File: config.mk
export PLATFORM = asap7
export DESIGN_NAME = hamming_encoder_tx_flat
export DESIGN_NICKNAME = d
export VERILOG_FILES = /design/src/rtl/hamming_encoder_tx_if.sv /design/src/rtl/hamming_encoder_tx.sv /design/src/flat_wrapper.sv
export SDC_FILE = /design/constraint.sdc
export NUM_CORES = 1
export LEC_CHECK = 0
export BUFFER_PORTS_ARGS = -buffer_cell BUFx2_ASAP7_75t_R
export CAP_MARGIN = 20
export CORE_UTILIZATION = 59
export CORNER = BC
export DETAILED_ROUTE_END_ITERATION = 7
export PLACE_DENSITY = 0.91
export REMOVE_ABC_BUFFERS = 1
export SKIP_CTS_REPAIR_TIMING = 1
export SLEW_MARGIN = 30
export SYNTH_ARGS = -nofsm -noshare
export SYNTH_HDL_FRONTEND = slang
export SYNTH_SLANG_ARGS = --single-unit
export TNS_END_PERCENT = 100
File: constraint.sdc
# times in ps, capacitances in fF
create_clock -name clk -period 280 [get_ports clk]
set_input_delay 28 -clock clk [delete_from_list [all_inputs] [get_ports clk]]
set_output_delay 28 -clock clk [all_outputs]
set_load 2 [all_outputs]
File: src/rtl/hamming_encoder_tx_if.sv
// Stream/serial bundle for hamming_encoder_tx: nibble input handshake plus
// the serial line and the loopback codeword.
interface hamming_encoder_tx_if;
  logic [3:0] in_data;
  logic       in_valid;
  logic       in_ready;
  logic       ser_out;
  logic       ser_valid;
  logic       ser_frame;
  logic [6:0] code_out;

  // Producer of nibbles and consumer of the serial stream.
  modport master (
    output in_data, in_valid,
    input  in_ready, ser_out, ser_valid, ser_frame, code_out
  );

  // The encoder itself.
  modport slave (
    input  in_data, in_valid,
    output in_ready, ser_out, ser_valid, ser_frame, code_out
  );
endinterface

File: src/rtl/hamming_encoder_tx.sv
// Streaming Hamming(7,4) encoder + MSB-first serializer with a small input FIFO.
// Codeword layout: code[4]=d3, code[2]=d2, code[1]=d1, code[0]=d0,
// parity in code[6], code[5], code[3] (decoder position p == code[7-p]).
// Optional macro HAMMING_ERR_INJECT_EN adds the inj_pos port, which flips
// code[7-inj_pos] on each load when nonzero.
module hamming_encoder_tx #(
  parameter int FIFO_DEPTH = 4
) (
  input  logic                            clk,
  input  logic                            rst,
  hamming_encoder_tx_if.slave             bus,
  output logic                            busy,
  output logic [$clog2(FIFO_DEPTH+1)-1:0] fifo_count
`ifdef HAMMING_ERR_INJECT_EN
  ,
  input  logic [2:0]                      inj_pos
`endif
);

  localparam int PW = (FIFO_DEPTH > 1) ? $clog2(FIFO_DEPTH) : 1;
  localparam int CW = $clog2(FIFO_DEPTH + 1);

  typedef enum logic {
    ST_IDLE  = 1'b0,
    ST_SHIFT = 1'b1
  } state_t;

  // FIFO storage and bookkeeping
  logic [3:0]    mem_q [FIFO_DEPTH];
  logic [PW-1:0] wr_ptr_q;
  logic [PW-1:0] rd_ptr_q;
  logic [CW-1:0] count_q;
  logic [CW-1:0] count_d;
  logic          full_q;
  logic          push;
  logic          pop;
  logic          fifo_empty;
  logic [3:0]    head_data;

  // Serializer state
  state_t        state_q;
  state_t        state_d;
  logic [2:0]    cnt_q;
  logic [2:0]    cnt_d;
  logic [6:0]    shreg_q;
  logic [6:0]    shreg_d;
  logic [6:0]    code_out_q;
  logic          ser_out_q;
  logic          ser_valid_q;
  logic          ser_frame_q;

  logic [6:0]    enc_code;
  logic [6:0]    load_code;

  function automatic logic [6:0] encode(input logic [3:0] d);
    logic [6:0] c;
    c[4] = d[3];
    c[2] = d[2];
    c[1] = d[1];
    c[0] = d[0];
    c[6] = c[4] ^ c[2] ^ c[0];
    c[5] = c[4] ^ c[1] ^ c[0];
    c[3] = c[2] ^ c[1] ^ c[0];
    return c;
  endfunction

  // in_ready comes only from the registered full flag (plus reset), never from pop.
  assign bus.in_ready = !full_q && !rst;
  assign push         = bus.in_valid && bus.in_ready;
  assign fifo_empty   = (count_q == '0);
  assign head_data    = mem_q[rd_ptr_q];
  assign enc_code     = encode(head_data);

`ifdef HAMMING_ERR_INJECT_EN
  assign load_code = (inj_pos != 3'd0) ? (enc_code ^ (7'd1 << (3'd7 - inj_pos))) : enc_code;
`else
  assign load_code = enc_code;
`endif

  assign count_d = count_q + CW'(push) - CW'(pop);

  // FIFO storage write; contents need no reset since count gates every read.
  always_ff @(posedge clk) begin
    if (push) begin
      mem_q[wr_ptr_q] <= bus.in_data;
    end
  end

  // FIFO pointers, occupancy and full flag; pointers wrap naturally (power-of-2 depth).
  always_ff @(posedge clk) begin
    if (rst) begin
      wr_ptr_q <= '0;
      rd_ptr_q <= '0;
      count_q  <= '0;
      full_q   <= 1'b0;
    end else begin
      if (push) wr_ptr_q <= wr_ptr_q + PW'(1);
      if (pop)  rd_ptr_q <= rd_ptr_q + PW'(1);
      count_q <= count_d;
      full_q  <= (count_d == CW'(FIFO_DEPTH));
    end
  end

  // Serializer state register.
  always_ff @(posedge clk) begin
    if (rst) begin
      state_q <= ST_IDLE;
      cnt_q   <= 3'd0;
      shreg_q <= 7'd0;
    end else begin
      state_q <= state_d;
      cnt_q   <= cnt_d;
      shreg_q <= shreg_d;
    end
  end

  // Next-state: load from FIFO in IDLE or at the last bit (gapless frames), else shift.
  always_comb begin
    state_d = state_q;
    cnt_d   = cnt_q;
    shreg_d = shreg_q;
    pop     = 1'b0;
    case (state_q)
      ST_IDLE: begin
        if (!fifo_empty) begin
          pop     = 1'b1;
          shreg_d = load_code;
          cnt_d   = 3'd0;
          state_d = ST_SHIFT;
        end
      end
      ST_SHIFT: begin
        if (cnt_q == 3'd6) begin
          cnt_d = 3'd0;
          if (!fifo_empty) begin
            pop     = 1'b1;
            shreg_d = load_code;
          end else begin
            shreg_d = {shreg_q[5:0], 1'b0};
            state_d = ST_IDLE;
          end
        end else begin
          shreg_d = {shreg_q[5:0], 1'b0};
          cnt_d   = cnt_q + 3'd1;
        end
      end
      default: begin
        state_d = ST_IDLE;
      end
    endcase
  end

  // Registered serial outputs; code_out latches the word as its first bit goes out.
  always_ff @(posedge clk) begin
    if (rst) begin
      ser_out_q   <= 1'b0;
      ser_valid_q <= 1'b0;
      ser_frame_q <= 1'b0;
      code_out_q  <= 7'd0;
    end else begin
      ser_valid_q <= (state_q == ST_SHIFT);
      ser_out_q   <= (state_q == ST_SHIFT) && shreg_q[6];
      ser_frame_q <= (state_q == ST_SHIFT) && (cnt_q == 3'd0);
      if ((state_q == ST_SHIFT) && (cnt_q == 3'd0)) begin
        code_out_q <= shreg_q;
      end
    end
  end

  assign bus.ser_out   = ser_out_q;
  assign bus.ser_valid = ser_valid_q;
  assign bus.ser_frame = ser_frame_q;
  assign bus.code_out  = code_out_q;
  assign busy          = (state_q == ST_SHIFT);
  assign fifo_count    = count_q;

endmodule
File: src/flat_wrapper.sv
// flat-port wrapper written by rule: the top's interface ports become plain ports
module hamming_encoder_tx_flat 
#(
  parameter int FIFO_DEPTH = 4
)
  (clk, rst, busy, fifo_count, bus_in_data, bus_in_valid, bus_in_ready, bus_ser_out, bus_ser_valid, bus_ser_frame, bus_code_out);
  hamming_encoder_tx_if bus_i ();
  input  logic clk;
  input  logic rst;
  output logic busy;
  output logic [$clog2(FIFO_DEPTH+1)-1:0] fifo_count;
  input wire logic [$bits(bus_i.in_data)-1:0] bus_in_data;
  input wire logic [$bits(bus_i.in_valid)-1:0] bus_in_valid;
  output wire logic [$bits(bus_i.in_ready)-1:0] bus_in_ready;
  output wire logic [$bits(bus_i.ser_out)-1:0] bus_ser_out;
  output wire logic [$bits(bus_i.ser_valid)-1:0] bus_ser_valid;
  output wire logic [$bits(bus_i.ser_frame)-1:0] bus_ser_frame;
  output wire logic [$bits(bus_i.code_out)-1:0] bus_code_out;
  assign bus_i.in_data = bus_in_data;
  assign bus_i.in_valid = bus_in_valid;
  assign bus_in_ready = bus_i.in_ready;
  assign bus_ser_out = bus_i.ser_out;
  assign bus_ser_valid = bus_i.ser_valid;
  assign bus_ser_frame = bus_i.ser_frame;
  assign bus_code_out = bus_i.code_out;
  hamming_encoder_tx #(.FIFO_DEPTH(FIFO_DEPTH)) u_core (.clk(clk), .rst(rst), .bus(bus_i), .busy(busy), .fifo_count(fifo_count));
endmodule
Word level (Yosys, flattened, before mapping)

Memories as Yosys holds them, arrays and structs flattened. A register that Yosys moved wholly into a read port is not among the register bits.
Cells that the tools add are included.

Register bits after elaboration: 29
Bits in writable memories: 16
Bits of input ports: 7
Output and inout bits: 15
Word-level logic and storage cells: 51
Memories: 1

Add/sub/neg operators: 5
Eq/ne operators: 3
Mux-type cells: 16
Bitwise operators: 7
Reductions and logical operators: 8

Memory list:

| name         | depth | width | read ports | clocked after Yosys merged registers in | write ports | line                     | text |
|---|---|---|---|---|---|---|---|
| u_core.mem_q | 4     | 4     | 1          | 1                                       | 1           | hamming_encoder_tx.sv:29 | `logic [3:0] mem_q [FIFO_DEPTH];` |

Operators by type and width:

| operator                                                      | count |
|---|---|
| 7-bit two-way mux                                             | 3 |
| 7-bit one-hot mux with 2 select lines                         | 1 |
| 3-bit equality test, second input constant                    | 2 |
| 3-bit logical NOT                                             | 2 |
| 3-bit two-way mux                                             | 2 |
| 3-bit one-hot mux with 2 select lines                         | 1 |
| 1-bit XOR                                                     | 6 |
| 1-bit two-way mux                                             | 5 |
| 2-bit by 1-bit adder with 2-bit output, second input constant | 2 |
| 1-bit logical AND                                             | 4 |
| 2-bit two-way mux                                             | 2 |
| 1-bit one-hot mux with 2 select lines                         | 2 |
| 3-bit by 1-bit adder with 3-bit output                        | 1 |
| 3-bit by 1-bit adder with 3-bit output, second input constant | 1 |
| 3-bit by 1-bit subtractor with 3-bit output                   | 1 |
| 1-bit logical NOT                                             | 2 |
| 2-bit inequality test, second input constant                  | 1 |
| 1-bit NOT                                                     | 1 |

Logic depth before layout (Yosys ltp)

Gate-level depths: netlist of the first run.

Depth after elaboration: 6
Depth in mapped cells: 10
Mapped depth without buffers: 10

Worst setup path before layout of the first run

OpenSTA, ideal clock, no wires.

Path kind: reg-to-reg
From: reg u_core.cnt_q[2]
To: reg u_core.full_q
Library setup time: 15.4 ps
Arrival: 237.3 ps
Data required time: 264.6 ps
Path slack: 27.3 ps
Cell stages (with the launch flop): 11
Buffers on the path: 0
Period minus slack after synthesis: 252.7 ps
Path through: DFFHQNx1 NOR2x1 AO21x2 NAND3x1 OAI21x1 AND2x2 FAx1 XNOR2x2 XNOR2x2 AND2x2 AND3x1

Cells in the longest elaborated chain, start to end: 5

RTL lines:

| what                                        | line                      | text |
|---|---|---|
| from (decl)                                 | hamming_encoder_tx.sv:43  | `logic [2:0] cnt_q;` |
| from (signal assigned)                      | hamming_encoder_tx.sv:112 | `cnt_q <= cnt_d;` |
| 3-bit equality test                         | hamming_encoder_tx.sv:133 | `if (cnt_q == 3'd6) begin` |
| 1-bit two-way mux                           | hamming_encoder_tx.sv:133 |  |
| 1-bit one-hot mux with 2 select lines       | hamming_encoder_tx.sv:123 | `case (state_q)` |
| 3-bit by 1-bit subtractor with 3-bit output | hamming_encoder_tx.sv:80  | `assign count_d = count_q + CW'(push) - CW'(pop);` |
| 3-bit equality test                         | hamming_encoder_tx.sv:100 | `full_q <= (count_d == CW'(FIFO_DEPTH));` |
| to (signal assigned)                        | hamming_encoder_tx.sv:100 |  |
| to (decl)                                   | hamming_encoder_tx.sv:34  | `logic full_q;` |

No other way between the ends.
A chain may end at the register's enable or synchronous reset.

Final worst setup path of the first run

Same ends and word-level chain as after synthesis.

==> results.md, run 1 <==
* CP required at 315 ps
* CP startpoint kind: flip-flop
* Final Skew at 4.02 ps
* Fmax at 3790 MHz
* R2r startpoint: u_core.cnt_q[2]
* Area delta synth->final at 9.06%
* Tightest Hold Check Type: primary input to flip-flop
* Synthesized-area fraction occupied by xor and xnor cells at 4.49%
* Placed cell areas at 34.6 sq um
* RR Endpoint: u_core.full_q
* Biggest area consumer among synthesized cells: DFFHQNx1
* Largest net degree at the start of global routing at 21
* Clk pwr share at 11.5%
* CTS sink cnt at 47
* Final period util at 94.1%
* Die area at 88.8 sq um
* Share of cells above drive strength 1 at 35.2%
* Worst reg-to-reg path cell count at 10
* Yosys top cell area share at 42.2%
* First-pass GRT wire length at 804 um
* TNS Setup at 0 ps
* Synth unique cells at 33
* M2 WL at 175 um
* Total grt overflow at 0
* Clock Path Buffers at 2
* Adder-cell share of the synthesized area at 0.628%
* Post-synthesis average cell area at 0.129 sq um
* Switching Power at 0.443 mW
* Status: finished clean
* Hold path start: bus_in_data[2]
* Logic pwr share at 50.3%
* Starting Density at 60.7%
* Worst rel slew slack at 69.6%
* CTS tree: done
* Die width at 9.42 um
* Core Region at 53.5 sq um
* GRT Total Usage at 6.99%
* Fillers at 295
* Final HPWL DP at 358 um
* Actual slew at the worst max-slew pin at 97.1 ps
* Reg power frac at 38.2%
* Drt first-iter violations at 36
* Row count at 27
* PD cells at 35000 nW/um^2
* Clock transition at path regs at 31 ps
* Synth warn at 1
* Compound-cell area share of the yosys netlist at 18.7%
* Routed length per instance at 1.44 um
* VDD IR max at 6.95 mV
* Area of the multi-input gates at 15.6 sq um
* Internal power at 0.796 mW
* Util after Layout at 66.2%
* Post-Syn Area at 32.5 sq um
* Detail Route Antenna Nets at 0
* Mapped Cells at 251
* Ant. Diodes at 0
* Final wirelength at 472 um
* RSZ-0062 raised after global routing: false
* M3 wire length at 247 um
* Slew Viols, Final at 0
* Hold Path Stages at 2
* R2R Setup Slk at 16 ps
* Reg area at 13.7 sq um
* First-pass DRT Iterations at 2
* Crit Path Max Fanout at 5
* GP Congestion at 0.525
* Switching Share at 35.7%
* #FFs+latches synth at 47
* Max Cap Viol at 0
* Register area share after synthesis at 42.2%
* Crit. End Element: flip-flop
* Setup crit start: u_core.cnt_q[2]
* Tot Pwr at 1.24 mW
* Pleak at 21.7 nW
* M4 WL at 38 um
* Largest family of logic cells by synthesized area: simple AND/OR/NAND/NOR gates
* Vias in the first global route at 1935
* Simple-Gate Fraction of Synth Area at 24.1%
* Crit path arrival time at 299 ps
* DR vias/cell at 6.14
* Final hold vios at 0
* Via count at 2008
* Final Critical Period at 264 ps
* Worst setup path category: flip-flop to flip-flop
* Post-route design area at 35.4 sq um
* Die H at 9.42 um
* Skew-Pair Late Insertion Delay at 41 ps
* CTS buffer count at 5
* Final setup vio count at 0
* Synth top area cells: DFFHQNx1, NAND2x1, INVx1, OA211x2, OA21x2
* Residual DRC count at 0
* Clk root buf: BUFx2
* PortBufs at 21
* I/O pin count at 22
* CTS HTree Levels at 2
* Hold endpoint: u_core.mem_q[0][2]
* Nets at 280
critical path, stage by stage (launching register included):
cell and delay (ps):
DFFHQNx1 54, NOR2x1 18, AO21x2 28, NAND3x1 25, OAI21x1 15, AND2x2 19, FAx1 16, XNOR2x2 29
XNOR2x2 20, AND2x2 15, AND3x1 18
placed cells by master (no fill, tap or decap), types with 6 or more instances in the layout:
| master | Yosys | routed |
|---|---|---|
| NAND2x1 | 25 | 25 |
| OA211x2 | 15 | 15 |
| BUFx2 | 4 | 27 |
| INVx1 | 40 | 40 |
| DFFHQNx1 | 47 | 47 |
| OR3x1 | 6 | 6 |
| OA21x2 | 17 | 17 |
| AND2x2 | 9 | 9 |
| AO21x1 | 14 | 14 |
| AND3x1 | 14 | 14 |
| NOR2x1 | 13 | 13 |
worst max-delay path by stage:
| stage | cells after the start | to | slack, ps |
|---|---|---|---|
| 2_1_floorplan | 9 | u_core.full_q | 13 |
| 3_3_place_gp | 10 | u_core.full_q | 23 |
| 3_5_place_dp | 10 | u_core.full_q | 16 |
| 4_1_cts | 10 | u_core.full_q | 18 |
| 5_1_grt | 10 | u_core.full_q | 11 |
| 6_report | 10 | u_core.full_q | 16 |
power by group through the flow:
| stage | clock (mW) | sequential [mW] | combinational [mW] |
|---|---|---|---|
| after floorplan | 0 | 0.485 | 0.539 |
| after global placement | 0 | 0.482 | 0.614 |
| after detailed placement | 0 | 0.484 | 0.623 |
| after CTS | 0.143 | 0.473 | 0.625 |
| after global routing | 0.148 | 0.479 | 0.650 |
| final | 0.143 | 0.473 | 0.623 |
cell families after synthesis:
group                    Yosys count
XOR/XNOR                           9
adder cells (fa/ha/maj)            1
flip-flops                        47
buffers and inverters             54
AND/OR/NAND/NOR                   83
AO/OA/AOI/OAI                     57
synth_stat cells (all sizes together):
cell,number
XOR2,4
OR3,6
NOR3,1
AND4,5
OA21,17
NOR2,15
OR4,1
OAI22,1
FA,1
DFFHQN,47
INV,42
AO21,17
AO221,3
BUF,12
AOI21,3
AND3,15
XNOR2,5
OR2,4
AND2,9
OA211,15
NAND2,25
NAND3,2
OAI21,1
registers in the layout, indices dropped and copies added (netlist names), named ones only:
register / count
u_core.shreg_q: 7
u_core.full_q: 1
u_core.fifo_count: 3
u_core.bus.code_out: 7
u_core.bus.ser_frame: 1
u_core.bus.ser_out: 1
u_core.rd_ptr_q: 2
u_core.mem_q: 16
u_core.cnt_q: 3
u_core.busy: 1
u_core.wr_ptr_q: 2
u_core.bus.ser_valid: 1
metal layers:
layer / global-route usage [%] / up-vias / part of all wire, %
M1: - / 850 / -
M2: 14.2 / 1069 / 37
M3: 14.7 / 73 / 52
M4: 2.79 / 16 / 8.1
M5: 2.14 / 0 / 2.3
M6: 0 / 0 / 0
M7: 0 / - / 0
per-stage QoR:
step           setup slack (ps)  hold slack (ps)  cells
5_1_grt                    11.1           0.0645    327
3_5_place_dp               15.6             44.8    318
4_1_cts                    17.6            0.525    326
2_1_floorplan              12.5             22.7    239
3_3_place_gp               22.7             44.6    318
6_report                   16.5             1.49    327
area by class of cell:
| type | count | share of cell area, % |
|---|---|---|
| clock inverters | 1 | 0.206 |
| clock buffers | 7 | 2.02 |
| multi-input cells | 150 | 43.9 |
| well taps | 54 | 4.44 |
| flip-flops and latches | 47 | 38.7 |
| repair buffers | 26 | 5.51 |
| inverters | 42 | 5.27 |
Note: power is estimated with default switching activity, not from simulation.
==> run 2, diff against run 1 <==
BUFFER_PORTS_ARGS = unset   (was -buffer_cell BUFx2_ASAP7_75t_R)
CORE_UTILIZATION = 60   (was 59)
DONT_BUFFER_PORTS = 1   (was unset)
PLACE_DENSITY = 0.88   (was 0.91)
RECOVER_POWER = 25   (was unset)
clock period = 270 ps   (was 280 ps; I/O delays follow)
==> run 2 against run 1 <==
Effect of this change:
- total power up 1.8%
- non-clock buffer count down 9
- clock skew up 1.2 ps
- die area down 1.3%
- via count down 2.2%
- final cell count down 3.4%
- hold slack better by 0.40 ps
- combinational power about the same
- register-to-register slack worse by 8 ps
- cell area down 2.1%
- sequential power up 4%
- count of clock-buffer cells in the layout unchanged
- critical endpoint unchanged
- largest cell class unchanged
- largest power group unchanged
==> results.md, run 2 (synthesis gave the netlist of run 1 again) <==
* Core Region at 51.2 sq um
* Actual slew at the worst max-slew pin at 98.7 ps
* Hold path start: bus_in_data[0]
* Clock transition at path regs at 33 ps
* Detail Route Antenna Nets at 0
* Drt first-iter violations at 28
* PD cells at 36300 nW/um^2
* Slew Viols, Final at 0
* Global Route M3 Usage at 13.2%
* Crit Path Max Fanout at 5
* CTS tree: done
* VDD IR max at 7.36 mV
* Tightest Hold Check Type: primary input to flip-flop
* Final Skew at 5.19 ps
* GRT Total Usage at 6.43%
* TNS Setup at 0 ps
* Starting Density at 63.5%
* First-pass DRT Iterations at 4
* Final setup vio count at 0
* DR vias/cell at 6.22
* Clk root buf: BUFx2
* Via count at 1964
* Place WS at 9.07 ps
* PortBufs at 0
* Max FFs per register at 16
* CP required at 305 ps
* CP startpoint kind: flip-flop
* Row count at 26
* Hold Path Stages at 2
* Worst rel slew slack at 69.1%
* Commonest non-fill, non-tap cell in the layout: DFFHQNx1
* M4 Resource Use GR at 2.48%
* I/O pin count at 22
* Final worst slack at 8.72 ps
* R2r startpoint: u_core.cnt_q[1]
* Final wirelength at 456 um
* Most flops, register: u_core.mem_q
* Total grt overflow at 0
* Largest net degree at the start of global routing at 22
* Die width at 9.36 um
* Final period util at 96.8%
* Hold endpoint: u_core.mem_q[0][0]
* Final Critical Period at 261 ps
* RSZ-0062 raised after global routing: false
* Share of cells above drive strength 1 at 33.0%
* Area delta synth->final at 6.82%
* GP Congestion at 0.513
* Status: finished clean
* Inst Count DP at 295
* Final HPWL DP at 331 um
* Worst reg-to-reg path cell count at 10
* R2R Setup Slk at 9 ps
* RR Endpoint: u_core.full_q
* Clock Path Buffers at 2
* First-pass GRT wire length at 750 um
* Fmax at 3830 MHz
* Ant. Diodes at 0
* Skew-Pair Late Insertion Delay at 42 ps
* Layout Cells excl Fill at 316
* Crit. End Element: flip-flop
* M2 Use GR at 13.8%
* CTS sink cnt at 47
* CTS buffer count at 5
* Worst setup path category: flip-flop to flip-flop
* Highest-count cells in the layout ignoring fill and taps: DFFHQNx1, INVx1, NAND2x1
* CTS HTree Levels at 2
* Most Used Layer, Global Route: M2
* Tot Pwr at 1.26 mW
* Pleak at 21.3 nW
* Vias in the first global route at 1798
* Crit path arrival time at 297 ps
* Die H at 9.36 um
* Max Cap Viol at 0
* Residual DRC count at 0
* Routed length per instance at 1.44 um
* Final hold vios at 0
* Nets at 271
* Die area at 87.6 sq um
-- run 2: cell types whose count changed in the layout (fill, tap and decap cells not counted), sizes merged --
cell,previous run,this run
BUF,33,24
-- run 2: area by class of cell --
class / instances / area (sq um)
fillers: 285 / 16.5
multi-input cells: 150 / 15.6
flip-flops and latches: 47 / 13.7
inverters: 42 / 1.87
well taps: 52 / 1.52
repair buffers: 17 / 1.28
clock buffers: 7 / 0.714
clock inverters: 1 / 0.0729
-- run 2: per-stage QoR --
stage	hold WS (ps)	instance area [sq um]	util, %
finish	1.89	34.7	67.8
global route	0.204	34.7	67.8
CTS	-23.2	33.8	66.0
detailed placement	23.1	33.0	64.5
global placement	23.0	33.0	64.5
floorplan	21.7	31.1	-
-- run 2: worst max path at each step --
stage                               start             to  slack, ps
final                     u_core.cnt_q[1]  u_core.full_q          9
after global routing      u_core.cnt_q[1]  u_core.full_q          2
after CTS                 u_core.cnt_q[1]  u_core.full_q         10
after detailed placement  u_core.cnt_q[1]  u_core.full_q          9
after global placement    u_core.cnt_q[1]  u_core.full_q         13
after floorplan               u_core.busy  u_core.full_q          3
-- run 2: where the power goes --
part | switching, mW | leakage (nW) | internal (mW) | total (mW)
sequential | 0.0774 | 7.42 | 0.412 | 0.490
clock | 0.0857 | 0.582 | 0.0615 | 0.147
combinational | 0.287 | 13.3 | 0.337 | 0.624
-- run 2: metal layers --
| metal | wire length [um] | part of all wire (%) | vias to the layer above |
|---|---|---|---|
| M5 | 9 | 2.0 | 0 |
| M6 | 0 | 0 | 0 |
| M7 | 0 | 0 | - |
| M1 | - | - | 832 |
| M2 | 173 | 38 | 1031 |
| M3 | 228 | 50 | 88 |
| M4 | 44 | 9.6 | 13 |
-- run 2: critical path: stages (launching register included) --
cell and delay [ps]:
DFFHQNx1 52, NOR2x1 18, AO21x2 27, NAND3x1 24, OAI21x1 15, AND2x2 19
FAx1 16, XNOR2x2 29, XNOR2x2 20, AND2x2 15, AND3x1 18
==> run 3, diff against run 2 <==
CORE_MARGIN = 1.2   (was unset)
SETUP_SLACK_MARGIN = 15.0   (was unset)
==> run 3 against run 2 <==
Effect of this change:
- maximum frequency up 5.4%
- sequential share of layout area fell by 0.26 points
- first-iteration DRC count grew 21%
- critical path type unchanged
- worst setup slack gained 14 ps
- die area is 8.7% higher
- critical endpoint unchanged
- cell area increased by 0.67%
- combinational power is 2% higher
- sequential power barely moved
- non-clock buffer count grew 2
- critical path depth stayed put
==> results.md, run 3 (synthesis gave the netlist of run 1 again) <==
* Critical Path End: u_core.full_q
* Clock transition at path regs at 30 ps
* WP depth at 10
* Area delta synth->final at 7.54%
* Highest-count cells in the layout ignoring fill and taps: DFFHQNx1, INVx1, NAND2x1
* Die H at 9.76 um
* Routed length per instance at 1.53 um
* Worst setup path category: flip-flop to flip-flop
* Starting Density at 63.5%
* Skew-Pair Late Insertion Delay at 42 ps
* Row count at 26
* First-pass DRT Iterations at 2
* Crit. End Element: flip-flop
* Die width at 9.76 um
* Clk root buf: BUFx2
* CTS buffer count at 5
* I/O pin count at 22
* Tot Pwr at 1.27 mW
* Critical Path Max Stage Delay at 44 ps
* RSZ-0062 raised after global routing: false
* Share of cells above drive strength 1 at 33.8%
* Slew Viols, Final at 0
* Switching Power at 0.455 mW
* Max Cap Viol at 0
* Commonest non-fill, non-tap cell in the layout: DFFHQNx1
* Clock Path Buffers at 2
* Internal power at 0.812 mW
* DR vias/cell at 6.19
* M3 wire length at 255 um
* R2r startpoint: u_core.cnt_q[1]
* Max FFs per register at 16
* Via count at 1969
* Top layer in use: M5
* M4 WL at 31 um
* Total grt overflow at 0
* CTS sink cnt at 47
* Inst Count DP at 296
* Fillers at 256
* Setup crit start: u_core.cnt_q[1]
* Final setup vio count at 0
* CP startpoint kind: flip-flop
* First-pass GRT wire length at 770 um
* Final wirelength at 486 um
* Drt first-iter violations at 34
* Worst path slowest cell: DFFHQNx1
* Reg area at 13.7 sq um
* Final Skew at 3.45 ps
* Fmax at 4040 MHz
* CP bufs+invs at 0
* Top delay family on crit path: simple AND/OR/NAND/NOR gates
* WHS at 2.88 ps
* Worst rel slew slack at 69.8%
* Status: finished clean
* Clk pwr share at 11.2%
* Final hold vios at 0
* VDD IR max at 6.88 mV
* Largest net degree at the start of global routing at 22
* Ant. Diodes at 0
* Sequence of cells on the critical path: NOR2x1, AO21x2, NAND3x2, OAI21x1, AND2x2, FAx1, XNOR2x2, XNOR2x2, AND2x2, AND3x1
* GRT Total Usage at 6.18%
* CTS tree: done
* Core Region at 51.2 sq um
* CTS HTree Levels at 2
* TNS Setup at 0 ps
* PD cells at 36300 nW/um^2
* Reg power frac at 38.7%
* Crit Path Max Fanout at 5
* Vias in the first global route at 1792
* Die area at 95.2 sq um
* Layout Cells excl Fill at 318
* Area of the multi-input gates at 15.7 sq um
* Tightest Hold Check Type: primary input to flip-flop
* Crit path arrival time at 283 ps
* Pleak at 21.5 nW
* Worst reg-to-reg path cell count at 10
* Final HPWL DP at 360 um
* RR Endpoint: u_core.full_q
* PortBufs at 0
* Logic pwr share at 50.1%
* R2R Setup Slk at 22 ps
* GP Congestion at 0.541
* CP required at 305 ps
* Final period util at 91.8%
* M2 WL at 189 um
* Nets at 273
* Switching Share at 35.9%
* Detail Route Antenna Nets at 0
* Most flops, register: u_core.mem_q
* Residual DRC count at 0
* Final Critical Period at 248 ps
* Actual slew at the worst max-slew pin at 96.7 ps
-- run 3: cell count changes in the layout (fill, tap and decap cells not counted), sizes merged --
cell / previous run / this run
BUF: 24 / 27
INV: 43 / 42
-- run 3: metal layers --
metal | vias up | GRT usage [%]
M1 | 835 | -
M2 | 1027 | 13.0
M3 | 93 | 12.5
M4 | 14 | 2.39
M5 | 0 | 2.00
M6 | 0 | 0
M7 | - | 0
-- run 3: worst register-to-register path: stages, from the launching register on --
cell and delay [ps]:
DFFHQNx1 44, NOR2x1 16, AO21x2 29, NAND3x2 22
OAI21x1 14, AND2x2 19, FAx1 17, XNOR2x2 29
XNOR2x2 20, AND2x2 15, AND3x1 18
-- run 3: through the flow --
stage / setup slack, ps / utilization, % / instance area (sq um)
after floorplan: 2.55 / - / 31.1
after global placement: 24.3 / 64.6 / 33.1
after detailed placement: 16.2 / 64.6 / 33.1
after CTS: 19.2 / 66.1 / 33.8
after global routing: 16.7 / 68.3 / 34.9
final: 22.2 / 68.3 / 34.9
-- run 3: worst min-delay path by stage --
stage	from	to	cells past startpoint
after floorplan	rst	u_core.busy	1
after global placement	rst	u_core.busy	1
after detailed placement	rst	u_core.busy	1
after CTS	rst	u_core.busy	1
after global routing	rst	u_core.rd_ptr_q[0]	2
final	rst	u_core.rd_ptr_q[0]	2
-- run 3: power groups by stage --
stage	Clock, mW	Sequential, mW	Combinational, mW
2_1_floorplan	0	0.503	0.559
3_3_place_gp	0	0.499	0.610
3_5_place_dp	0	0.501	0.617
4_1_cts	0.142	0.489	0.619
5_1_grt	0.150	0.497	0.664
6_report	0.142	0.490	0.634
-- run 3: cell type report --
type,instances,share of cell area [%]
Clock buffer,8,2.13
Multi-Input combinational cell,150,44.9
Timing Repair Buffer,19,4.09
Sequential cell,47,39.2
Inverter,42,5.34
Tap cell,52,4.34
